===== config.mk =====
export PLATFORM = asap7
export DESIGN_NAME = id_ex_stage_flat
export DESIGN_NICKNAME = d
export VERILOG_FILES = /design/src/rtl/id_ex_stage_if.sv /design/src/rtl/id_ex_stage.sv /design/src/flat_wrapper.sv
export SDC_FILE = /design/constraint.sdc
export NUM_CORES = 1
export LEC_CHECK = 0
export ABC_AREA = 0
export BUFFER_PORTS_ARGS = -buffer_cell BUFx2_ASAP7_75t_R
export CAP_MARGIN = 30
export CORE_MARGIN = 1
export CORE_UTILIZATION = 35
export CORNER = TC
export DETAILED_ROUTE_END_ITERATION = 16
export PLACE_DENSITY = 0.67
export SLEW_MARGIN = 25
export SYNTH_ARGS = -nofsm -noshare
export SYNTH_HDL_FRONTEND = slang
export SYNTH_SLANG_ARGS = --single-unit

===== constraint.sdc =====
# times in ps, capacitances in fF
create_clock -name clk -period 215 [get_ports clk]
set_clock_uncertainty 10 [all_clocks]
set_input_delay 10.75 -clock clk [delete_from_list [all_inputs] [get_ports clk]]
set_output_delay 10.75 -clock clk [all_outputs]
set_load 5 [all_outputs]

===== src/rtl/id_ex_stage_if.sv =====
// ID/EX stage bus: decode-side inputs, forwarding sources and the execute-side outputs.
// The master modport is the pipeline/decode side and the slave modport is the stage itself.
interface id_ex_stage_if #(
  parameter int unsigned DATA_W = 32,
  parameter int unsigned REG_AW = 5
);
  // Pipeline control
  logic              stall;
  logic              flush;

  // Decode slot
  logic              id_valid;
  logic [3:0]        id_alu_ctrl;
  logic              id_sign;
  logic              id_alu_src1;
  logic              id_alu_src2;
  logic              id_ext_op;
  logic [3:0]        id_ctrl;
  logic [REG_AW-1:0] id_rs_addr;
  logic [REG_AW-1:0] id_rt_addr;
  logic [REG_AW-1:0] id_dst;
  logic [DATA_W-1:0] id_rs_data;
  logic [DATA_W-1:0] id_rt_data;
  logic [15:0]       id_imm;
  logic [4:0]        id_shamt;

  // Writeback sources for forwarding
  logic              exm_regwrite;
  logic [REG_AW-1:0] exm_dst;
  logic [DATA_W-1:0] exm_data;
  logic              mwb_regwrite;
  logic [REG_AW-1:0] mwb_dst;
  logic [DATA_W-1:0] mwb_data;

  // Execute-side outputs
  logic [3:0]        alu_ctrl;
  logic              alu_sign;
  logic [DATA_W-1:0] alu_in1;
  logic [DATA_W-1:0] alu_in2;
  logic [DATA_W-1:0] ex_store_data;
  logic [REG_AW-1:0] ex_dst;
  logic [3:0]        ex_ctrl;
  logic              ex_valid;
  logic              load_use;

  modport master (
    output stall, flush,
    output id_valid, id_alu_ctrl, id_sign, id_alu_src1, id_alu_src2, id_ext_op, id_ctrl,
    output id_rs_addr, id_rt_addr, id_dst, id_rs_data, id_rt_data, id_imm, id_shamt,
    output exm_regwrite, exm_dst, exm_data, mwb_regwrite, mwb_dst, mwb_data,
    input  alu_ctrl, alu_sign, alu_in1, alu_in2, ex_store_data, ex_dst, ex_ctrl, ex_valid,
    input  load_use
  );

  modport slave (
    input  stall, flush,
    input  id_valid, id_alu_ctrl, id_sign, id_alu_src1, id_alu_src2, id_ext_op, id_ctrl,
    input  id_rs_addr, id_rt_addr, id_dst, id_rs_data, id_rt_data, id_imm, id_shamt,
    input  exm_regwrite, exm_dst, exm_data, mwb_regwrite, mwb_dst, mwb_data,
    output alu_ctrl, alu_sign, alu_in1, alu_in2, ex_store_data, ex_dst, ex_ctrl, ex_valid,
    output load_use
  );
endinterface


===== src/rtl/id_ex_stage.sv =====
// ID/EX pipeline register with operand forwarding and ALU operand selection.
// Optional feature macro: ID_EX_FORWARD_EN.
//   defined   - EX/MEM and MEM/WB results are forwarded into rs/rt; load_use flags only
//               loads sitting in EX.
//   undefined - no forwarding; load_use widens to a full RAW flag against EX and EX/MEM.
// ex_ctrl bit order: {RegWrite, MemRead, MemWrite, MemtoReg}.
module id_ex_stage #(
  parameter int unsigned DATA_W = 32,
  parameter int unsigned REG_AW = 5
) (
  input  logic         clk,
  input  logic         reset,
  id_ex_stage_if.slave bus
);

  localparam int unsigned CtrlRegWrite = 3;
  localparam int unsigned CtrlMemRead  = 2;

  logic              r_valid;
  logic [3:0]        r_ctrl;
  logic [3:0]        r_alu_ctrl;
  logic              r_sign;
  logic              r_src1;
  logic              r_src2;
  logic [REG_AW-1:0] r_rs_addr;
  logic [REG_AW-1:0] r_rt_addr;
  logic [REG_AW-1:0] r_dst;
  logic [DATA_W-1:0] r_rs_data;
  logic [DATA_W-1:0] r_rt_data;
  logic [DATA_W-1:0] r_ext_imm;
  logic [4:0]        r_shamt;

  logic [DATA_W-1:0] w_ext_imm;
  logic [DATA_W-1:0] w_rs_fwd;
  logic [DATA_W-1:0] w_rt_fwd;
  logic              w_ex_match;

  // Extend the immediate before capture so EX only muxes.
  always_comb begin
    w_ext_imm = {{(DATA_W-16){1'b0}}, bus.id_imm};
    if (bus.id_ext_op) begin
      w_ext_imm = {{(DATA_W-16){bus.id_imm[15]}}, bus.id_imm};
    end
  end

  // Pipeline register: flush loads a bubble (all zero, opcode ADD), stall holds, else capture.
  // Bubble clears the source addresses too so a bubble never picks up forwarded data.
  always_ff @(posedge clk or negedge reset) begin
    if (!reset) begin
      r_valid    <= 1'b0;
      r_ctrl     <= '0;
      r_alu_ctrl <= '0;
      r_sign     <= 1'b0;
      r_src1     <= 1'b0;
      r_src2     <= 1'b0;
      r_rs_addr  <= '0;
      r_rt_addr  <= '0;
      r_dst      <= '0;
      r_rs_data  <= '0;
      r_rt_data  <= '0;
      r_ext_imm  <= '0;
      r_shamt    <= '0;
    end else if (bus.flush) begin
      r_valid    <= 1'b0;
      r_ctrl     <= '0;
      r_alu_ctrl <= '0;
      r_sign     <= 1'b0;
      r_src1     <= 1'b0;
      r_src2     <= 1'b0;
      r_rs_addr  <= '0;
      r_rt_addr  <= '0;
      r_dst      <= '0;
      r_rs_data  <= '0;
      r_rt_data  <= '0;
      r_ext_imm  <= '0;
      r_shamt    <= '0;
    end else if (!bus.stall) begin
      r_valid    <= bus.id_valid;
      r_ctrl     <= bus.id_ctrl;
      r_alu_ctrl <= bus.id_alu_ctrl;
      r_sign     <= bus.id_sign;
      r_src1     <= bus.id_alu_src1;
      r_src2     <= bus.id_alu_src2;
      r_rs_addr  <= bus.id_rs_addr;
      r_rt_addr  <= bus.id_rt_addr;
      r_dst      <= bus.id_dst;
      r_rs_data  <= bus.id_rs_data;
      r_rt_data  <= bus.id_rt_data;
      r_ext_imm  <= w_ext_imm;
      r_shamt    <= bus.id_shamt;
    end
  end

  // EX holds an instruction whose destination is a non-zero source of the ID instruction.
  always_comb begin
    w_ex_match = (r_dst != '0) && ((r_dst == bus.id_rs_addr) || (r_dst == bus.id_rt_addr));
  end

`ifdef ID_EX_FORWARD_EN
  // Pick the youngest writer of a source register; $0 is never forwarded.
  function automatic logic [DATA_W-1:0] fwd_sel(input logic [REG_AW-1:0] src,
                                                input logic [DATA_W-1:0] reg_data,
                                                input logic              exm_we,
                                                input logic [REG_AW-1:0] exm_dst,
                                                input logic [DATA_W-1:0] exm_data,
                                                input logic              mwb_we,
                                                input logic [REG_AW-1:0] mwb_dst,
                                                input logic [DATA_W-1:0] mwb_data);
    logic [DATA_W-1:0] sel;
    sel = reg_data;
    if (src != '0 && exm_we && exm_dst == src) begin
      sel = exm_data;
    end else if (src != '0 && mwb_we && mwb_dst == src) begin
      sel = mwb_data;
    end
    return sel;
  endfunction

  // Forwarded rs/rt operands, EX/MEM ahead of MEM/WB.
  always_comb begin
    w_rs_fwd = fwd_sel(r_rs_addr, r_rs_data, bus.exm_regwrite, bus.exm_dst, bus.exm_data,
                       bus.mwb_regwrite, bus.mwb_dst, bus.mwb_data);
    w_rt_fwd = fwd_sel(r_rt_addr, r_rt_data, bus.exm_regwrite, bus.exm_dst, bus.exm_data,
                       bus.mwb_regwrite, bus.mwb_dst, bus.mwb_data);
  end

  // Only a load in EX cannot be covered by forwarding.
  always_comb begin
    bus.load_use = r_valid && r_ctrl[CtrlMemRead] && w_ex_match;
  end
`else
  logic w_unused_fwd;
  logic w_exm_match;

  // Without forwarding, operands are the captured register file data.
  always_comb begin
    w_rs_fwd     = r_rs_data;
    w_rt_fwd     = r_rt_data;
    w_unused_fwd = ^{bus.exm_data, bus.mwb_regwrite, bus.mwb_dst, bus.mwb_data, r_rs_addr,
                     r_rt_addr};
  end

  // Any pending write in EX or EX/MEM to an ID source is a hazard; decode stalls on it.
  always_comb begin
    w_exm_match  = bus.exm_regwrite && (bus.exm_dst != '0) &&
                   ((bus.exm_dst == bus.id_rs_addr) || (bus.exm_dst == bus.id_rt_addr));
    bus.load_use = (r_valid && (r_ctrl[CtrlRegWrite] || r_ctrl[CtrlMemRead]) && w_ex_match) ||
                   w_exm_match;
  end
`endif

  // ALU operand selection and registered control outputs.
  always_comb begin
    bus.alu_in1       = r_src1 ? {{(DATA_W-5){1'b0}}, r_shamt} : w_rs_fwd;
    bus.alu_in2       = r_src2 ? r_ext_imm : w_rt_fwd;
    bus.ex_store_data = w_rt_fwd;
    bus.alu_ctrl      = r_alu_ctrl;
    bus.alu_sign      = r_sign;
    bus.ex_dst        = r_dst;
    bus.ex_ctrl       = r_ctrl;
    bus.ex_valid      = r_valid;
  end

endmodule


===== src/flat_wrapper.sv =====
// flat-port wrapper written by rule: the top's interface ports become plain ports
module id_ex_stage_flat 
#(
  parameter int unsigned DATA_W = 32,
  parameter int unsigned REG_AW = 5
)
  (clk, reset, bus_stall, bus_flush, bus_id_valid, bus_id_alu_ctrl, bus_id_sign, bus_id_alu_src1, bus_id_alu_src2, bus_id_ext_op, bus_id_ctrl, bus_id_rs_addr, bus_id_rt_addr, bus_id_dst, bus_id_rs_data, bus_id_rt_data, bus_id_imm, bus_id_shamt, bus_exm_regwrite, bus_exm_dst, bus_exm_data, bus_mwb_regwrite, bus_mwb_dst, bus_mwb_data, bus_alu_ctrl, bus_alu_sign, bus_alu_in1, bus_alu_in2, bus_ex_store_data, bus_ex_dst, bus_ex_ctrl, bus_ex_valid, bus_load_use);
  id_ex_stage_if #(.DATA_W(DATA_W), .REG_AW(REG_AW)) bus_i ();
  input  logic clk;
  input  logic reset;
  input wire logic [$bits(bus_i.stall)-1:0] bus_stall;
  input wire logic [$bits(bus_i.flush)-1:0] bus_flush;
  input wire logic [$bits(bus_i.id_valid)-1:0] bus_id_valid;
  input wire logic [$bits(bus_i.id_alu_ctrl)-1:0] bus_id_alu_ctrl;
  input wire logic [$bits(bus_i.id_sign)-1:0] bus_id_sign;
  input wire logic [$bits(bus_i.id_alu_src1)-1:0] bus_id_alu_src1;
  input wire logic [$bits(bus_i.id_alu_src2)-1:0] bus_id_alu_src2;
  input wire logic [$bits(bus_i.id_ext_op)-1:0] bus_id_ext_op;
  input wire logic [$bits(bus_i.id_ctrl)-1:0] bus_id_ctrl;
  input wire logic [$bits(bus_i.id_rs_addr)-1:0] bus_id_rs_addr;
  input wire logic [$bits(bus_i.id_rt_addr)-1:0] bus_id_rt_addr;
  input wire logic [$bits(bus_i.id_dst)-1:0] bus_id_dst;
  input wire logic [$bits(bus_i.id_rs_data)-1:0] bus_id_rs_data;
  input wire logic [$bits(bus_i.id_rt_data)-1:0] bus_id_rt_data;
  input wire logic [$bits(bus_i.id_imm)-1:0] bus_id_imm;
  input wire logic [$bits(bus_i.id_shamt)-1:0] bus_id_shamt;
  input wire logic [$bits(bus_i.exm_regwrite)-1:0] bus_exm_regwrite;
  input wire logic [$bits(bus_i.exm_dst)-1:0] bus_exm_dst;
  input wire logic [$bits(bus_i.exm_data)-1:0] bus_exm_data;
  input wire logic [$bits(bus_i.mwb_regwrite)-1:0] bus_mwb_regwrite;
  input wire logic [$bits(bus_i.mwb_dst)-1:0] bus_mwb_dst;
  input wire logic [$bits(bus_i.mwb_data)-1:0] bus_mwb_data;
  output wire logic [$bits(bus_i.alu_ctrl)-1:0] bus_alu_ctrl;
  output wire logic [$bits(bus_i.alu_sign)-1:0] bus_alu_sign;
  output wire logic [$bits(bus_i.alu_in1)-1:0] bus_alu_in1;
  output wire logic [$bits(bus_i.alu_in2)-1:0] bus_alu_in2;
  output wire logic [$bits(bus_i.ex_store_data)-1:0] bus_ex_store_data;
  output wire logic [$bits(bus_i.ex_dst)-1:0] bus_ex_dst;
  output wire logic [$bits(bus_i.ex_ctrl)-1:0] bus_ex_ctrl;
  output wire logic [$bits(bus_i.ex_valid)-1:0] bus_ex_valid;
  output wire logic [$bits(bus_i.load_use)-1:0] bus_load_use;
  assign bus_i.stall = bus_stall;
  assign bus_i.flush = bus_flush;
  assign bus_i.id_valid = bus_id_valid;
  assign bus_i.id_alu_ctrl = bus_id_alu_ctrl;
  assign bus_i.id_sign = bus_id_sign;
  assign bus_i.id_alu_src1 = bus_id_alu_src1;
  assign bus_i.id_alu_src2 = bus_id_alu_src2;
  assign bus_i.id_ext_op = bus_id_ext_op;
  assign bus_i.id_ctrl = bus_id_ctrl;
  assign bus_i.id_rs_addr = bus_id_rs_addr;
  assign bus_i.id_rt_addr = bus_id_rt_addr;
  assign bus_i.id_dst = bus_id_dst;
  assign bus_i.id_rs_data = bus_id_rs_data;
  assign bus_i.id_rt_data = bus_id_rt_data;
  assign bus_i.id_imm = bus_id_imm;
  assign bus_i.id_shamt = bus_id_shamt;
  assign bus_i.exm_regwrite = bus_exm_regwrite;
  assign bus_i.exm_dst = bus_exm_dst;
  assign bus_i.exm_data = bus_exm_data;
  assign bus_i.mwb_regwrite = bus_mwb_regwrite;
  assign bus_i.mwb_dst = bus_mwb_dst;
  assign bus_i.mwb_data = bus_mwb_data;
  assign bus_alu_ctrl = bus_i.alu_ctrl;
  assign bus_alu_sign = bus_i.alu_sign;
  assign bus_alu_in1 = bus_i.alu_in1;
  assign bus_alu_in2 = bus_i.alu_in2;
  assign bus_ex_store_data = bus_i.ex_store_data;
  assign bus_ex_dst = bus_i.ex_dst;
  assign bus_ex_ctrl = bus_i.ex_ctrl;
  assign bus_ex_valid = bus_i.ex_valid;
  assign bus_load_use = bus_i.load_use;
  id_ex_stage #(.DATA_W(DATA_W), .REG_AW(REG_AW)) u_core (.clk(clk), .reset(reset), .bus(bus_i));
endmodule

After elaboration in Yosys (flattened, before gate mapping). Index checks and enable logic that the tools add are counted. W data, S select, Z words.

Register bits after elaboration: 118. Bits of input ports: 193. Output and inout port bits: 112.

Equal/unequal tests: 5. Muxes and demuxes: 25. Reductions and logical operators: 11.

Operator list (count): $mux W32 (9); $eq A5 B5 Y1 (4); $mux W5 (4); $mux W4 (4); $reduce_bool A5 Y1 (2); $mux W1 (8); $logic_and A1 B1 Y1 (5); $logic_or A1 B1 Y1 (4); $ne A2 B1 Y1 const B (1).

Longest topological paths before layout. Gate-level depths: netlist of run 1.

Depth in word-level cells: 5. Depth in mapped cells: 6. Mapped depth without buffers: 4.

Least setup slack after synthesis of run 1. OpenSTA, ideal clock, no wires.

Kind: flip-flop to output port. Start: reg u_core.r_dst[1] (netlist: u_core.bus.ex_dst[1]). End: out bus_load_use. Arrival time: 202.6 ps. Path slack: -8.4 ps. Cell stages (with the launch flop): 5. Path through: DFFASRHQNx1 -> XNOR2x1 -> OR5x1 -> NAND2x1 -> AO32x2.

Longest elaborated chain between the ends: 5.

Ends and longest elaborated chain: start, declared (RTL line id_ex_stage.sv:27) `logic [REG_AW-1:0] r_dst;`; start signal, assigned (RTL line id_ex_stage.sv:86) `r_dst <= bus.id_dst;`; $eq A5 B5 Y1 (RTL line id_ex_stage.sv:96) `w_ex_match = (r_dst != '0) && ((r_dst == bus.id_rs_addr) || (r_dst == bus.id_rt_addr));`; $logic_or A1 B1 Y1 (RTL line id_ex_stage.sv:96); $logic_and A1 B1 Y1 (*) (RTL line id_ex_stage.sv:96); $logic_and A1 B1 Y1 (*) (RTL line id_ex_stage.sv:147) `bus.load_use = (r_valid && (r_ctrl[CtrlRegWrite] || r_ctrl[CtrlMemRead]) && w_ex_match) ||`; $logic_or A1 B1 Y1 (*) (RTL line id_ex_stage.sv:147); end, declared (RTL line flat_wrapper.sv:41) `output wire logic [$bits(bus_i.load_use)-1:0] bus_load_use;`.

Mark *: on every way between the ends. The rest lies on a longest branch, timed or not.

Worst setup path after layout of run 1. Ends and elaborated chain as after synthesis.

==> results of run 1 <==
power groups by stage:
stage	clock, W	sequential, W	combinational [W]
after floorplan	0	0.000426	0.000277
after global placement	0	0.000427	0.000406
after detailed placement	0	0.000428	0.000406
after CTS	0.000319	0.000416	0.000534
after global routing	0.000334	0.000418	0.000628
final	0.000312	0.000417	0.000604
metrics by stage:
stage	power (W)	setup WS (ps)	setup TNS [ps]	cell area [um2]
after floorplan	0.000702	-7.32	-7.32	94.5
after global routing	0.00138	-109	-3793	156
final	0.00133	-100	-2997	156
after global placement	0.000834	-27.4	-37.7	115
after CTS	0.00127	-104	-3217	141
after detailed placement	0.000834	-28.8	-32.1	115
worst reg2reg max path, delay by kind of cell (launching register included):
kind,cells,stage delay (ps)
buffers and inverters,4,77
AND/OR/NAND/NOR,1,10
AO/OA/AOI/OAI,1,15
flip-flops,1,85
flip-flops by register name, indices dropped and copies added (netlist names), 4 cells and up:
name	flops
u_core.r_ext_imm	17
u_core.bus.ex_ctrl	4
u_core.bus.alu_ctrl	4
u_core.bus.ex_store_data	32
u_core.bus.ex_dst	5
u_core.r_rs_data	32
u_core.r_shamt	5
Yosys cell counts:
| cell type | n |
|---|---|
| NAND2x1 | 219 |
| OR2x2 | 6 |
| AO21x1 | 1 |
| TIEHIx1 | 1 |
| OR5x1 | 3 |
| AO32x2 | 1 |
| BUFx3 | 20 |
| BUFx2 | 23 |
| AOI21x1 | 117 |
| OA22x2 | 1 |
| AND2x2 | 29 |
| NOR2x1 | 2 |
| INVx1 | 95 |
| AOI211x1 | 1 |
| BUFx4f | 2 |
| DFFASRHQNx1 | 103 |
| AND5x1 | 2 |
| XNOR2x2 | 10 |
| BUFx6f | 1 |
| XNOR2x1 | 10 |
| INVx2 | 2 |
| AND3x1 | 1 |
| OA21x2 | 22 |
layer usage:
metal | GRT usage (%) | part of all wire, % | up-vias
M4 | 3.78 | 12 | 131
M5 | 2.23 | 3.9 | 0
M3 | 18.8 | 52 | 597
M2 | 18.9 | 32 | 4710
M6 | 0 | 0 | 0
M7 | 0 | 0 | -
M1 | - | - | 3464
how the worst max path moves through the flow:
stage / from / end / slack (ps)
6_report: u_core.bus.ex_dst[1]$_DFFE_PN0P_ / bus_load_use / -100
4_1_cts: u_core.bus.ex_dst[0]$_DFFE_PN0P_ / bus_load_use / -104
2_1_floorplan: u_core.bus.ex_dst[1]$_DFFE_PN0P_ / bus_load_use / -7
3_5_place_dp: u_core.bus.ex_dst[0]$_DFFE_PN0P_ / bus_load_use / -29
5_1_grt: u_core.bus.ex_dst[4]$_DFFE_PN0P_ / bus_load_use / -109
3_3_place_gp: u_core.bus.ex_dst[2]$_DFFE_PN0P_ / bus_load_use / -27
cell families (layout without fill, tap and decap cells):
family                    Yosys count  in the layout  synth area share [%]
AOI/OAI and AO/OA                 143            143                  18.3
DFF                               103            103                  43.4
other                               1            103                0.0486
xor gates and xnor gates           20             20                  3.73
buffers and inverters             143            818                  8.97
and+or+nand+nor                   262            262                  25.6
layout make-up:
class,instances,area [um2]
well taps,118,3.44
clock buffers,11,1.27
tie cells,103,4.51
fillers,1140,98.2
inverters,97,4.46
repair buffers,706,59.2
flip-flops and latches,103,39.0
multi-input cells,425,44.1
clock inverters,4,0.365
placed cells by master (no fill, tap or decap), drive strengths merged:
cell	Yosys	routed
AOI211	1	1
OR5	3	3
AO21	1	1
AO32	1	1
AND3	1	1
AND2	29	29
XNOR2	20	20
DFFASRHQN	103	103
AOI21	117	117
NOR2	2	2
INV	97	101
NAND2	219	219
TIEHI	1	103
OA22	1	1
AND5	2	2
OR2	6	6
OA21	22	22
BUF	46	717
timing repair:
item,4_1_cts,5_1_grt
gates resized for setup,210,40
gates cloned,8,0
endpoints found under the setup margin,74,104
hold buffers,230,179
pin swaps,7,6
hold endpoints to repair,206,49
setup buffers,12,15
==> results.ini, run 1 <==
[drt]
post_drt_wl_per_cell_um = 1.72
wirelength_um = 2690
vias = 8902
drt.antenna.violating_nets = 0
drc_errors = 0
wl_m2_um = 867
wl_m4_um = 313
first_iter_violations = 82
routed-wl-m3_um = 1410
drtPass1Iterations = 4
post_drt_via_cell_ratio = 5.68

[global_route]
grt_pass1_wl_um = 3780
first_global_vias = 7955
grt_max_degree = 96
grt_overflow = 0
track_usage_pct = 8.96

[min_path]
holdPathStages = 6
hold_end = u_core.r_ext_imm[10]$_DFFE_PN0P_
min_from = bus_id_imm[10]
hold_path.class = in2reg

[worst_setup_path]
path_buf_inv = 1
worst_path_max_delay_cell = DFFASRHQNx1
critPathTopFamily = flip-flops
path_max_fanout = 4
cp_cell_sequence = XNOR2x1, OR5x1, NAND2x1, AO32x2, BUFx6f
critPathMaxStageDelay_ps = 83
worstReg2RegEnd = u_core.bus.ex_dst[0]$_DFFE_PN0P_
cp-end-kind = output pin
path_depth = 5
cp.arrival_ps = 295
ff2ff_path_depth = 6
cp.required_ps = 194
reg2reg_from = u_core.bus.ex_dst[0]$_DFFE_PN0P_
start_kind = flop
criticalPathCategory = reg2out
reg2reg_setup_slack_ps = 7

[logic_synthesis]
syn_area_per_cell_um2 = 0.134
synth_seq_cells = 103
synthDominantCellAreaShare_pct = 43.4
syn_area_um2 = 90.0
yosysSeqAreaShare_pct = 43.4
netlist_instances = 672
yosys_warnings = 1
yosysUniqueCellTypes = 23
synth_area_leaders = DFFASRHQNx1 (43%), NAND2x1 (21%), AOI21x1 (15%), INVx1 (4.6%), AND2x2 (2.8%)
synth.largest_area_cell = DFFASRHQNx1

[cts]
clk_pin_slew_worst_paths_ps = 32
cts_root_buf = BUFx4
cts_tree = done
clock_sinks = 103
cts_made_buffers = 9
htreeDepth = 3
clk_path_buf_depth = 2
clk_latency_ps = 66

[place]
dp_hpwl_um = 1570
place_inst = 1110
port_buffers = 234
place_congestion = 0.531

[power]
p_leak_nw = 135
power.internal_w = 0.000818
pwr-share-clk_pct = 23.4
power_switching_share_pct = 38.6
ir_drop_mv = 3.61
powerDensity_mw_per_mm2 = 8520
p_seq_share_pct = 31.3
combPwrFrac_pct = 45.3
p_sw_w = 0.000515

[cells_and_area]
nets = 1638
drive_gt1_share_pct = 55.6
diodes = 0
syn2layout_area_growth_pct = 73.8
fin_cells = 1567
finalCoreUtilization_pct = 61.4

[timing]
rsz0062_at_grt = yes
hold_viol = 0
fin_ws_ps = -100
timing.final.crit_share_pct = 147
slew_headroom_pct = 14.4
worst_pin_slew_ps = 274
clock.fmax_mhz = 3170
setup_viol = 70
whs_ps = 3.54
min_period_ps = 315
slew_violations = 0

[flow_run]
maxCapViolations = 0

[floorplanning]
die_area_um2 = 325
io_pins = 305
die_x_um = 18.0
fp.coreArea_um2 = 255
initial_core_util_pct = 35.4
rows = 59
die_h_um = 18.0

[outcome]
outcome = finished with violations
violations = setup timing

(Power assumes the default switching activity.)
==> run 2: changes to the inputs <==
--- a/config.mk
+++ b/config.mk
@@ -5,14 +5,14 @@
 export SDC_FILE = /design/constraint.sdc
 export NUM_CORES = 1
 export LEC_CHECK = 0
-export ABC_AREA = 0
+export ABC_AREA = 1
 export BUFFER_PORTS_ARGS = -buffer_cell BUFx2_ASAP7_75t_R
 export CAP_MARGIN = 30
 export CORE_MARGIN = 1
 export CORE_UTILIZATION = 35
 export CORNER = TC
 export DETAILED_ROUTE_END_ITERATION = 16
-export PLACE_DENSITY = 0.67
+export PLACE_DENSITY = 0.69
 export SLEW_MARGIN = 25
 export SYNTH_ARGS = -nofsm -noshare
 export SYNTH_HDL_FRONTEND = slang
==> results.ini, run 2 <==
[logic_synthesis]
syn_area_um2 = 75.0  ; was 90.0 um2
yosysMostFrequentCell = DFFASRHQNx1  ; was NAND2x1
synthSimpleGateAreaFrac_pct = 8.81  ; was 25.6%
ys_async_sr_fraction_pct = 100  ; unchanged
synth_seq_cells = 103  ; unchanged
yosys.area_share.adder_pct = 0  ; unchanged
yosysSeqAreaShare_pct = 52.1  ; was 43.4%
synth-compound-area-share_pct = 24.8  ; was 18.3%
synth_xor_area_share_pct = 3.64  ; was 3.73%
netlist_instances = 475  ; was 672
synth.largest_area_cell = DFFASRHQNx1  ; unchanged
ys_top_cells_by_count = DFFASRHQNx1 (103), INVx1 (100), AO22x2 (70)  ; was NAND2x1 (219), AOI21x1 (117), DFFASRHQNx1 (103)
synthFlopType = DFFASRHQNx1  ; unchanged
yosysUniqueCellTypes = 28  ; was 23
synth_area_leaders = DFFASRHQNx1 (52%), AO22x2 (14%), NOR2x1 (6.4%), INVx1 (5.8%), AO22x1 (5.6%)  ; was DFFASRHQNx1 (43%), NAND2x1 (21%), AOI21x1 (15%), INVx1 (4.6%), AND2x2 (2.8%)
yosys_warnings = 1  ; unchanged
synthDominantCellAreaShare_pct = 52.1  ; was 43.4%
syn_area_per_cell_um2 = 0.158  ; was 0.134 um2
synth_comb_area_leader = compound AO/OA/AOI/OAI gates  ; was simple AND/OR/NAND/NOR gates

[cells_and_area]
fin_cells = 1355  ; was 1567
n_fill_cell = 874  ; was 1140
diodes = 0  ; unchanged
final_common_cell = BUFx2  ; unchanged
syn2layout_area_growth_pct = 86.8  ; was 73.8%
drive_gt1_share_pct = 67.6  ; was 55.6%
layout_common_cells = BUFx2 (580), DFFASRHQNx1 (103), TIEHIx1 (103), INVx1 (97), AO22x2 (70)  ; was BUFx2 (537), NAND2x1 (213), AOI21x1 (117), DFFASRHQNx1 (103), TIEHIx1 (103)
nets = 1437  ; was 1638

[drt]
post_drt_via_cell_ratio = 5.92  ; was 5.68
drtPass1Iterations = 4  ; unchanged
routed-wl-m3_um = 1400  ; was 1410 um
drc_errors = 0  ; unchanged
wl_m4_um = 312  ; was 313 um
first_iter_violations = 138  ; was 82
vias = 8025  ; was 8902
post_drt_wl_per_cell_um = 1.95  ; was 1.72 um
drt.antenna.violating_nets = 0  ; unchanged
wirelength_um = 2650  ; was 2690 um
wl_m2_um = 815  ; was 867 um

[worst_setup_path]
cp-end-kind = output pin  ; unchanged
cp.arrival_ps = 268  ; was 295 ps
criticalPathCategory = reg2out  ; unchanged
cp.required_ps = 194  ; about the same
path_max_fanout = 4  ; unchanged
start_kind = flop  ; unchanged

[place]
dp_hpwl_um = 1390  ; was 1570 um
place_congestion = 0.577  ; was 0.531
port_buffers = 234  ; unchanged
place_inst = 902  ; was 1110
pre_cts_ws_ps = -6.77  ; was -28.8 ps

[global_route]
grt_overflow = 0  ; unchanged
grt_pass1_wl_um = 3370  ; was 3780 um
first_global_vias = 6586  ; was 7955
grt_max_degree = 53  ; was 96
track_usage_pct = 9.52  ; was 8.96%

[floorplanning]
io_pins = 305  ; unchanged
rows = 53  ; was 59
die_h_um = 16.6  ; was 18.0 um
die_area_um2 = 277  ; was 325 um2
fp.coreArea_um2 = 209  ; was 255 um2
initial_core_util_pct = 35.9  ; was 35.4%
die_x_um = 16.6  ; was 18.0 um

[power]
ir_drop_mv = 3.23  ; was 3.61 mV
powerDensity_mw_per_mm2 = 9080  ; was 8520 mW/mm2
p_leak_nw = 120  ; was 135 nW
p_total_w = 0.00127  ; was 0.00133 W

[cts]
cts_made_buffers = 9  ; unchanged
htreeDepth = 3  ; unchanged
cts_tree = done  ; unchanged
cts_root_buf = BUFx4  ; unchanged
clk_path_buf_depth = 2  ; unchanged
clk_pin_slew_worst_paths_ps = 31  ; was 32 ps
clock_sinks = 103  ; unchanged
clk_latency_ps = 66  ; about the same

[flow_run]
maxCapViolations = 0  ; unchanged

[timing]
min_period_ps = 289  ; was 315 ps
slew_headroom_pct = 58.8  ; was 14.4%
timing.final.crit_share_pct = 134  ; was 147%
slew_violations = 0  ; unchanged
tns_ps = -3434  ; was -2997 ps
fin_ws_ps = -73.9  ; was -100 ps
hold_viol = 0  ; unchanged
rsz0062_at_grt = yes  ; unchanged
worst_pin_slew_ps = 132  ; was 274 ps
clock.fmax_mhz = 3460  ; was 3170 MHz
setup_viol = 71  ; was 70

[outcome]
violations = setup timing  ; unchanged
outcome = finished with violations  ; unchanged

[min_path]
hold_path.class = in2reg  ; unchanged

[run 2: final timing paths]
check	endpoint	from	cells after the start	slack (ps)
max reg2reg	u_core.r_src2$_DFFE_PN0P_	u_core.r_src2$_DFFE_PN0P_	7	-7
max in group asynchronous	u_core.bus.alu_ctrl[0]$_DFFE_PN0P_	reset	6	99
min in group asynchronous	u_core.r_rs_data[26]$_DFFE_PN0P_	reset	6	7
min	u_core.r_src1$_DFFE_PN0P_	bus_id_alu_src1	5	1
max	bus_load_use	u_core.bus.ex_dst[0]$_DFFE_PN0P_	6	-74
min reg2reg	u_core.r_rs_data[4]$_DFFE_PN0P_	u_core.r_rs_data[4]$_DFFE_PN0P_	3	74
[run 2: cell families (layout without fill, tap and decap cells)]
kind of cell	count (synthesis)	in the layout
simple gates	70	70
flops	103	103
other cells	1	103
compound gates	147	147
xor+xnor	17	17
buf+inv	137	809
[run 2: through the flow]
stage	utilization (%)	area, um2	hold slack [ps]
2_1_floorplan	-	79.4	-20.4
3_3_place_gp	47.2	98.4	14.3
3_5_place_dp	47.2	98.4	15.3
4_1_cts	57.9	121	-52.0
5_1_grt	67.1	140	-0.613
6_report	67.1	140	1.17
[run 2: layout make-up]
type / count / area (um2) / share of cell area, %
Timing Repair Buffer: 687 / 56.6 / 40.4
Sequential cell: 103 / 39.0 / 27.9
Multi-Input combinational cell: 234 / 30.2 / 21.6
Inverter: 106 / 4.78 / 3.42
Tie cell: 103 / 4.51 / 3.22
Tap cell: 106 / 3.09 / 2.21
Clock buffer: 11 / 1.30 / 0.927
Clock inverter: 5 / 0.481 / 0.344
[run 2: what timing repair did]
action	in CTS	in global routing
hold buffers	191	226
hold endpoints to repair	206	101
setup buffers	12	3
gates resized for setup	173	60
endpoints found under the setup margin	70	71
cloned	10	0
pin swaps	7	5
[run 2: critical path, cell delays in order, from the launching register on]
cell and delay (ps):
DFFASRHQNx1 79, XOR2x2 38, NAND3x1 18, NOR2x1 16
OAI21x1 20, NAND2x2 11, BUFx6f 20
[run 2: power by group]
group | internal, W | switching, W
registers | 0.000405 | 0.0000247
logic | 0.000271 | 0.000244
clock network | 0.000124 | 0.000202
total | 0.000800 | 0.000471
[run 2: routing by layer]
layer / track usage (%) / vias to the layer above / part of all wire [%]
M1: - / 2985 / -
M2: 20.1 / 4220 / 31
M3: 18.5 / 680 / 53
M4: 3.99 / 140 / 12
M5: 4.31 / 0 / 4.6
M6: 0 / 0 / 0
M7: 0 / - / 0
==> run 3: changes to the inputs <==
--- a/config.mk
+++ b/config.mk
@@ -12,7 +12,8 @@
 export CORE_UTILIZATION = 35
 export CORNER = TC
 export DETAILED_ROUTE_END_ITERATION = 16
-export PLACE_DENSITY = 0.69
+export GPL_ROUTABILITY_DRIVEN = 0
+export PLACE_DENSITY = 0.72
 export SLEW_MARGIN = 25
 export SYNTH_ARGS = -nofsm -noshare
 export SYNTH_HDL_FRONTEND = slang
==> constraint.sdc (replaced) <==
# times in ps, capacitances in fF
create_clock -name clk -period 230 [get_ports clk]
set_clock_uncertainty 10 [all_clocks]
set_input_delay 11.5 -clock clk [delete_from_list [all_inputs] [get_ports clk]]
set_output_delay 11.5 -clock clk [all_outputs]
set_load 2 [all_outputs]
==> results.ini, run 3 (same netlist as run 2, synthesis figures left out) <==
[outcome]
outcome = finished with violations  ; unchanged
violations = setup timing  ; unchanged

[power]
ir_drop_mv = 3.15  ; was 3.23 mV
powerDensity_mw_per_mm2 = 8310  ; was 9080 mW/mm2
p_total_w = 0.00114  ; was 0.00127 W
p_leak_nw = 115  ; was 120 nW

[place]
place_inst = 900  ; was 902
port_buffers = 234  ; unchanged
placed_cell_area_um2 = 98.0  ; was 98.4 um2
pre_cts_ws_ps = 14.7  ; was -6.77 ps
dp_hpwl_um = 1360  ; was 1390 um

[timing]
slew_headroom_pct = 67.0  ; was 58.8%
rsz0062_at_grt = yes  ; unchanged
min_period_ps = 283
fin_ws_ps = -53.3  ; was -73.9 ps
tns_ps = -2087  ; was -3434 ps
hold_viol = 0  ; unchanged
worst_pin_slew_ps = 106  ; was 132 ps
setup_viol = 66  ; was 71
timing.final.crit_share_pct = 123
clock.fmax_mhz = 3530
slew_violations = 0  ; unchanged

[worst_setup_path]
cp.arrival_ps = 262  ; was 268 ps
start_kind = flop  ; unchanged
cp.required_ps = 209  ; was 194 ps
path_max_fanout = 4  ; unchanged
cp-end-kind = output pin  ; unchanged
criticalPathCategory = reg2out  ; unchanged

[floorplanning]
io_pins = 305  ; unchanged
die_area_um2 = 277  ; unchanged
rows = 53  ; unchanged
die_h_um = 16.6  ; unchanged
fp.coreArea_um2 = 209  ; unchanged
die_x_um = 16.6  ; unchanged
initial_core_util_pct = 35.9  ; unchanged

[drt]
drt.antenna.violating_nets = 0  ; unchanged
wl_m4_um = 296  ; was 312 um
vias = 7890  ; was 8025
post_drt_wl_per_cell_um = 1.92  ; was 1.95 um
first_iter_violations = 119  ; was 138
routed-wl-m3_um = 1350  ; was 1400 um
post_drt_via_cell_ratio = 5.91  ; was 5.92
drc_errors = 0  ; unchanged
wl_m2_um = 786  ; was 815 um
top_layer_used = M5  ; unchanged
wirelength_um = 2570  ; was 2650 um
drtPass1Iterations = 4  ; unchanged

[global_route]
first_global_vias = 6562  ; was 6586
track_usage_pct = 9.31  ; was 9.52%
grt_pass1_wl_um = 3300  ; was 3370 um
grt_max_degree = 54  ; was 53
grt_overflow = 0  ; unchanged

[cts]
clk_latency_ps = 66  ; about the same
cts_made_buffers = 9  ; unchanged
cts_root_buf = BUFx4  ; unchanged
clk_pin_slew_worst_paths_ps = 30  ; was 31 ps
clk_path_buf_depth = 2  ; unchanged
htreeDepth = 3  ; unchanged
clock_sinks = 103  ; unchanged
cts_tree = done  ; unchanged

[min_path]
hold_path.class = in2reg  ; unchanged

[flow_run]
maxCapViolations = 0  ; unchanged

[cells_and_area]
fin_cells = 1334  ; was 1355
layout_common_cells = BUFx2 (564), DFFASRHQNx1 (103), TIEHIx1 (103), INVx1 (98), AO22x2 (70)  ; was BUFx2 (580), DFFASRHQNx1 (103), TIEHIx1 (103), INVx1 (97), AO22x2 (70)
drive_gt1_share_pct = 66.8  ; was 67.6%
nets = 1416  ; was 1437
final_common_cell = BUFx2  ; unchanged
diodes = 0  ; unchanged
syn2layout_area_growth_pct = 83.1  ; was 86.8%
stdcell_area_um2 = 137  ; was 140 um2

==> run 3: stage by stage <==
stage	util, %	hold slack [ps]
final	65.8	3.28
after global routing	65.8	-0.337
after CTS	57.2	-50.7
after detailed placement	47.0	13.0
after global placement	47.0	12.7
after floorplan	-	-19.7
==> run 3: repair_timing <==
item                                   4_1_cts  5_1_grt
setup buffers                               13        8
setup endpoints to repair                   65       67
gates resized for setup                    122       64
pin swaps                                    9        2
gates cloned                                 8        1
hold buffers                               188      208
endpoints found under the hold margin      206       99
==> run 3: critical path: stages (launching register included) <==
cell and delay (ps):
DFFASRHQNx1 81, INVx2 22, AOI22x1 13, NAND2x1 17
NOR2x1 14, OAI21x1 19, NAND2x2 11, BUFx6f 18
==> run 3: final timing paths <==
kind	startpoint	to	slack, ps	cells after the start
max in group asynchronous	reset	u_core.r_shamt[2]$_DFFE_PN0P_	90	7
worst min-delay path	bus_id_imm[0]	u_core.r_ext_imm[0]$_DFFE_PN0P_	3	5
worst max register to register	u_core.r_src2$_DFFE_PN0P_	u_core.r_src2$_DFFE_PN0P_	32	5
worst max-delay path	u_core.bus.ex_dst[2]$_DFFE_PN0P_	bus_load_use	-53	7
worst min register to register	u_core.r_rs_data[1]$_DFFE_PN0P_	u_core.r_rs_data[1]$_DFFE_PN0P_	73	3
min in group asynchronous	reset	u_core.r_ext_imm[2]$_DFFE_PN0P_	18	6
==> run 3: per-layer routing <==
metal,vias to the layer above,GRT usage [%]
M1,2944,-
M2,4195,19.0
M3,603,18.8
M4,148,4.54
M5,0,3.37
M6,0,0
M7,-,0
==> run 3: where the power goes <==
part / leakage [nW] / internal, W / total (W) / switching (W)
Sequential: 15.9 / 0.000379 / 0.000401 / 0.0000225
Clock: 2.37 / 0.000136 / 0.000316 / 0.000180
Combinational: 96.8 / 0.000241 / 0.000424 / 0.000183
Total: 115 / 0.000756 / 0.00114 / 0.000385
==> run 3: cell type report <==
cell class	count	area, um2
clock buffers	13	1.60
clock inverters	3	0.262
fillers	875	71.4
inverters	106	4.81
multi-input cells	235	30.2
flip-flops and latches	103	39.0
well taps	106	3.09
tie cells	103	4.51
repair buffers	665	53.7
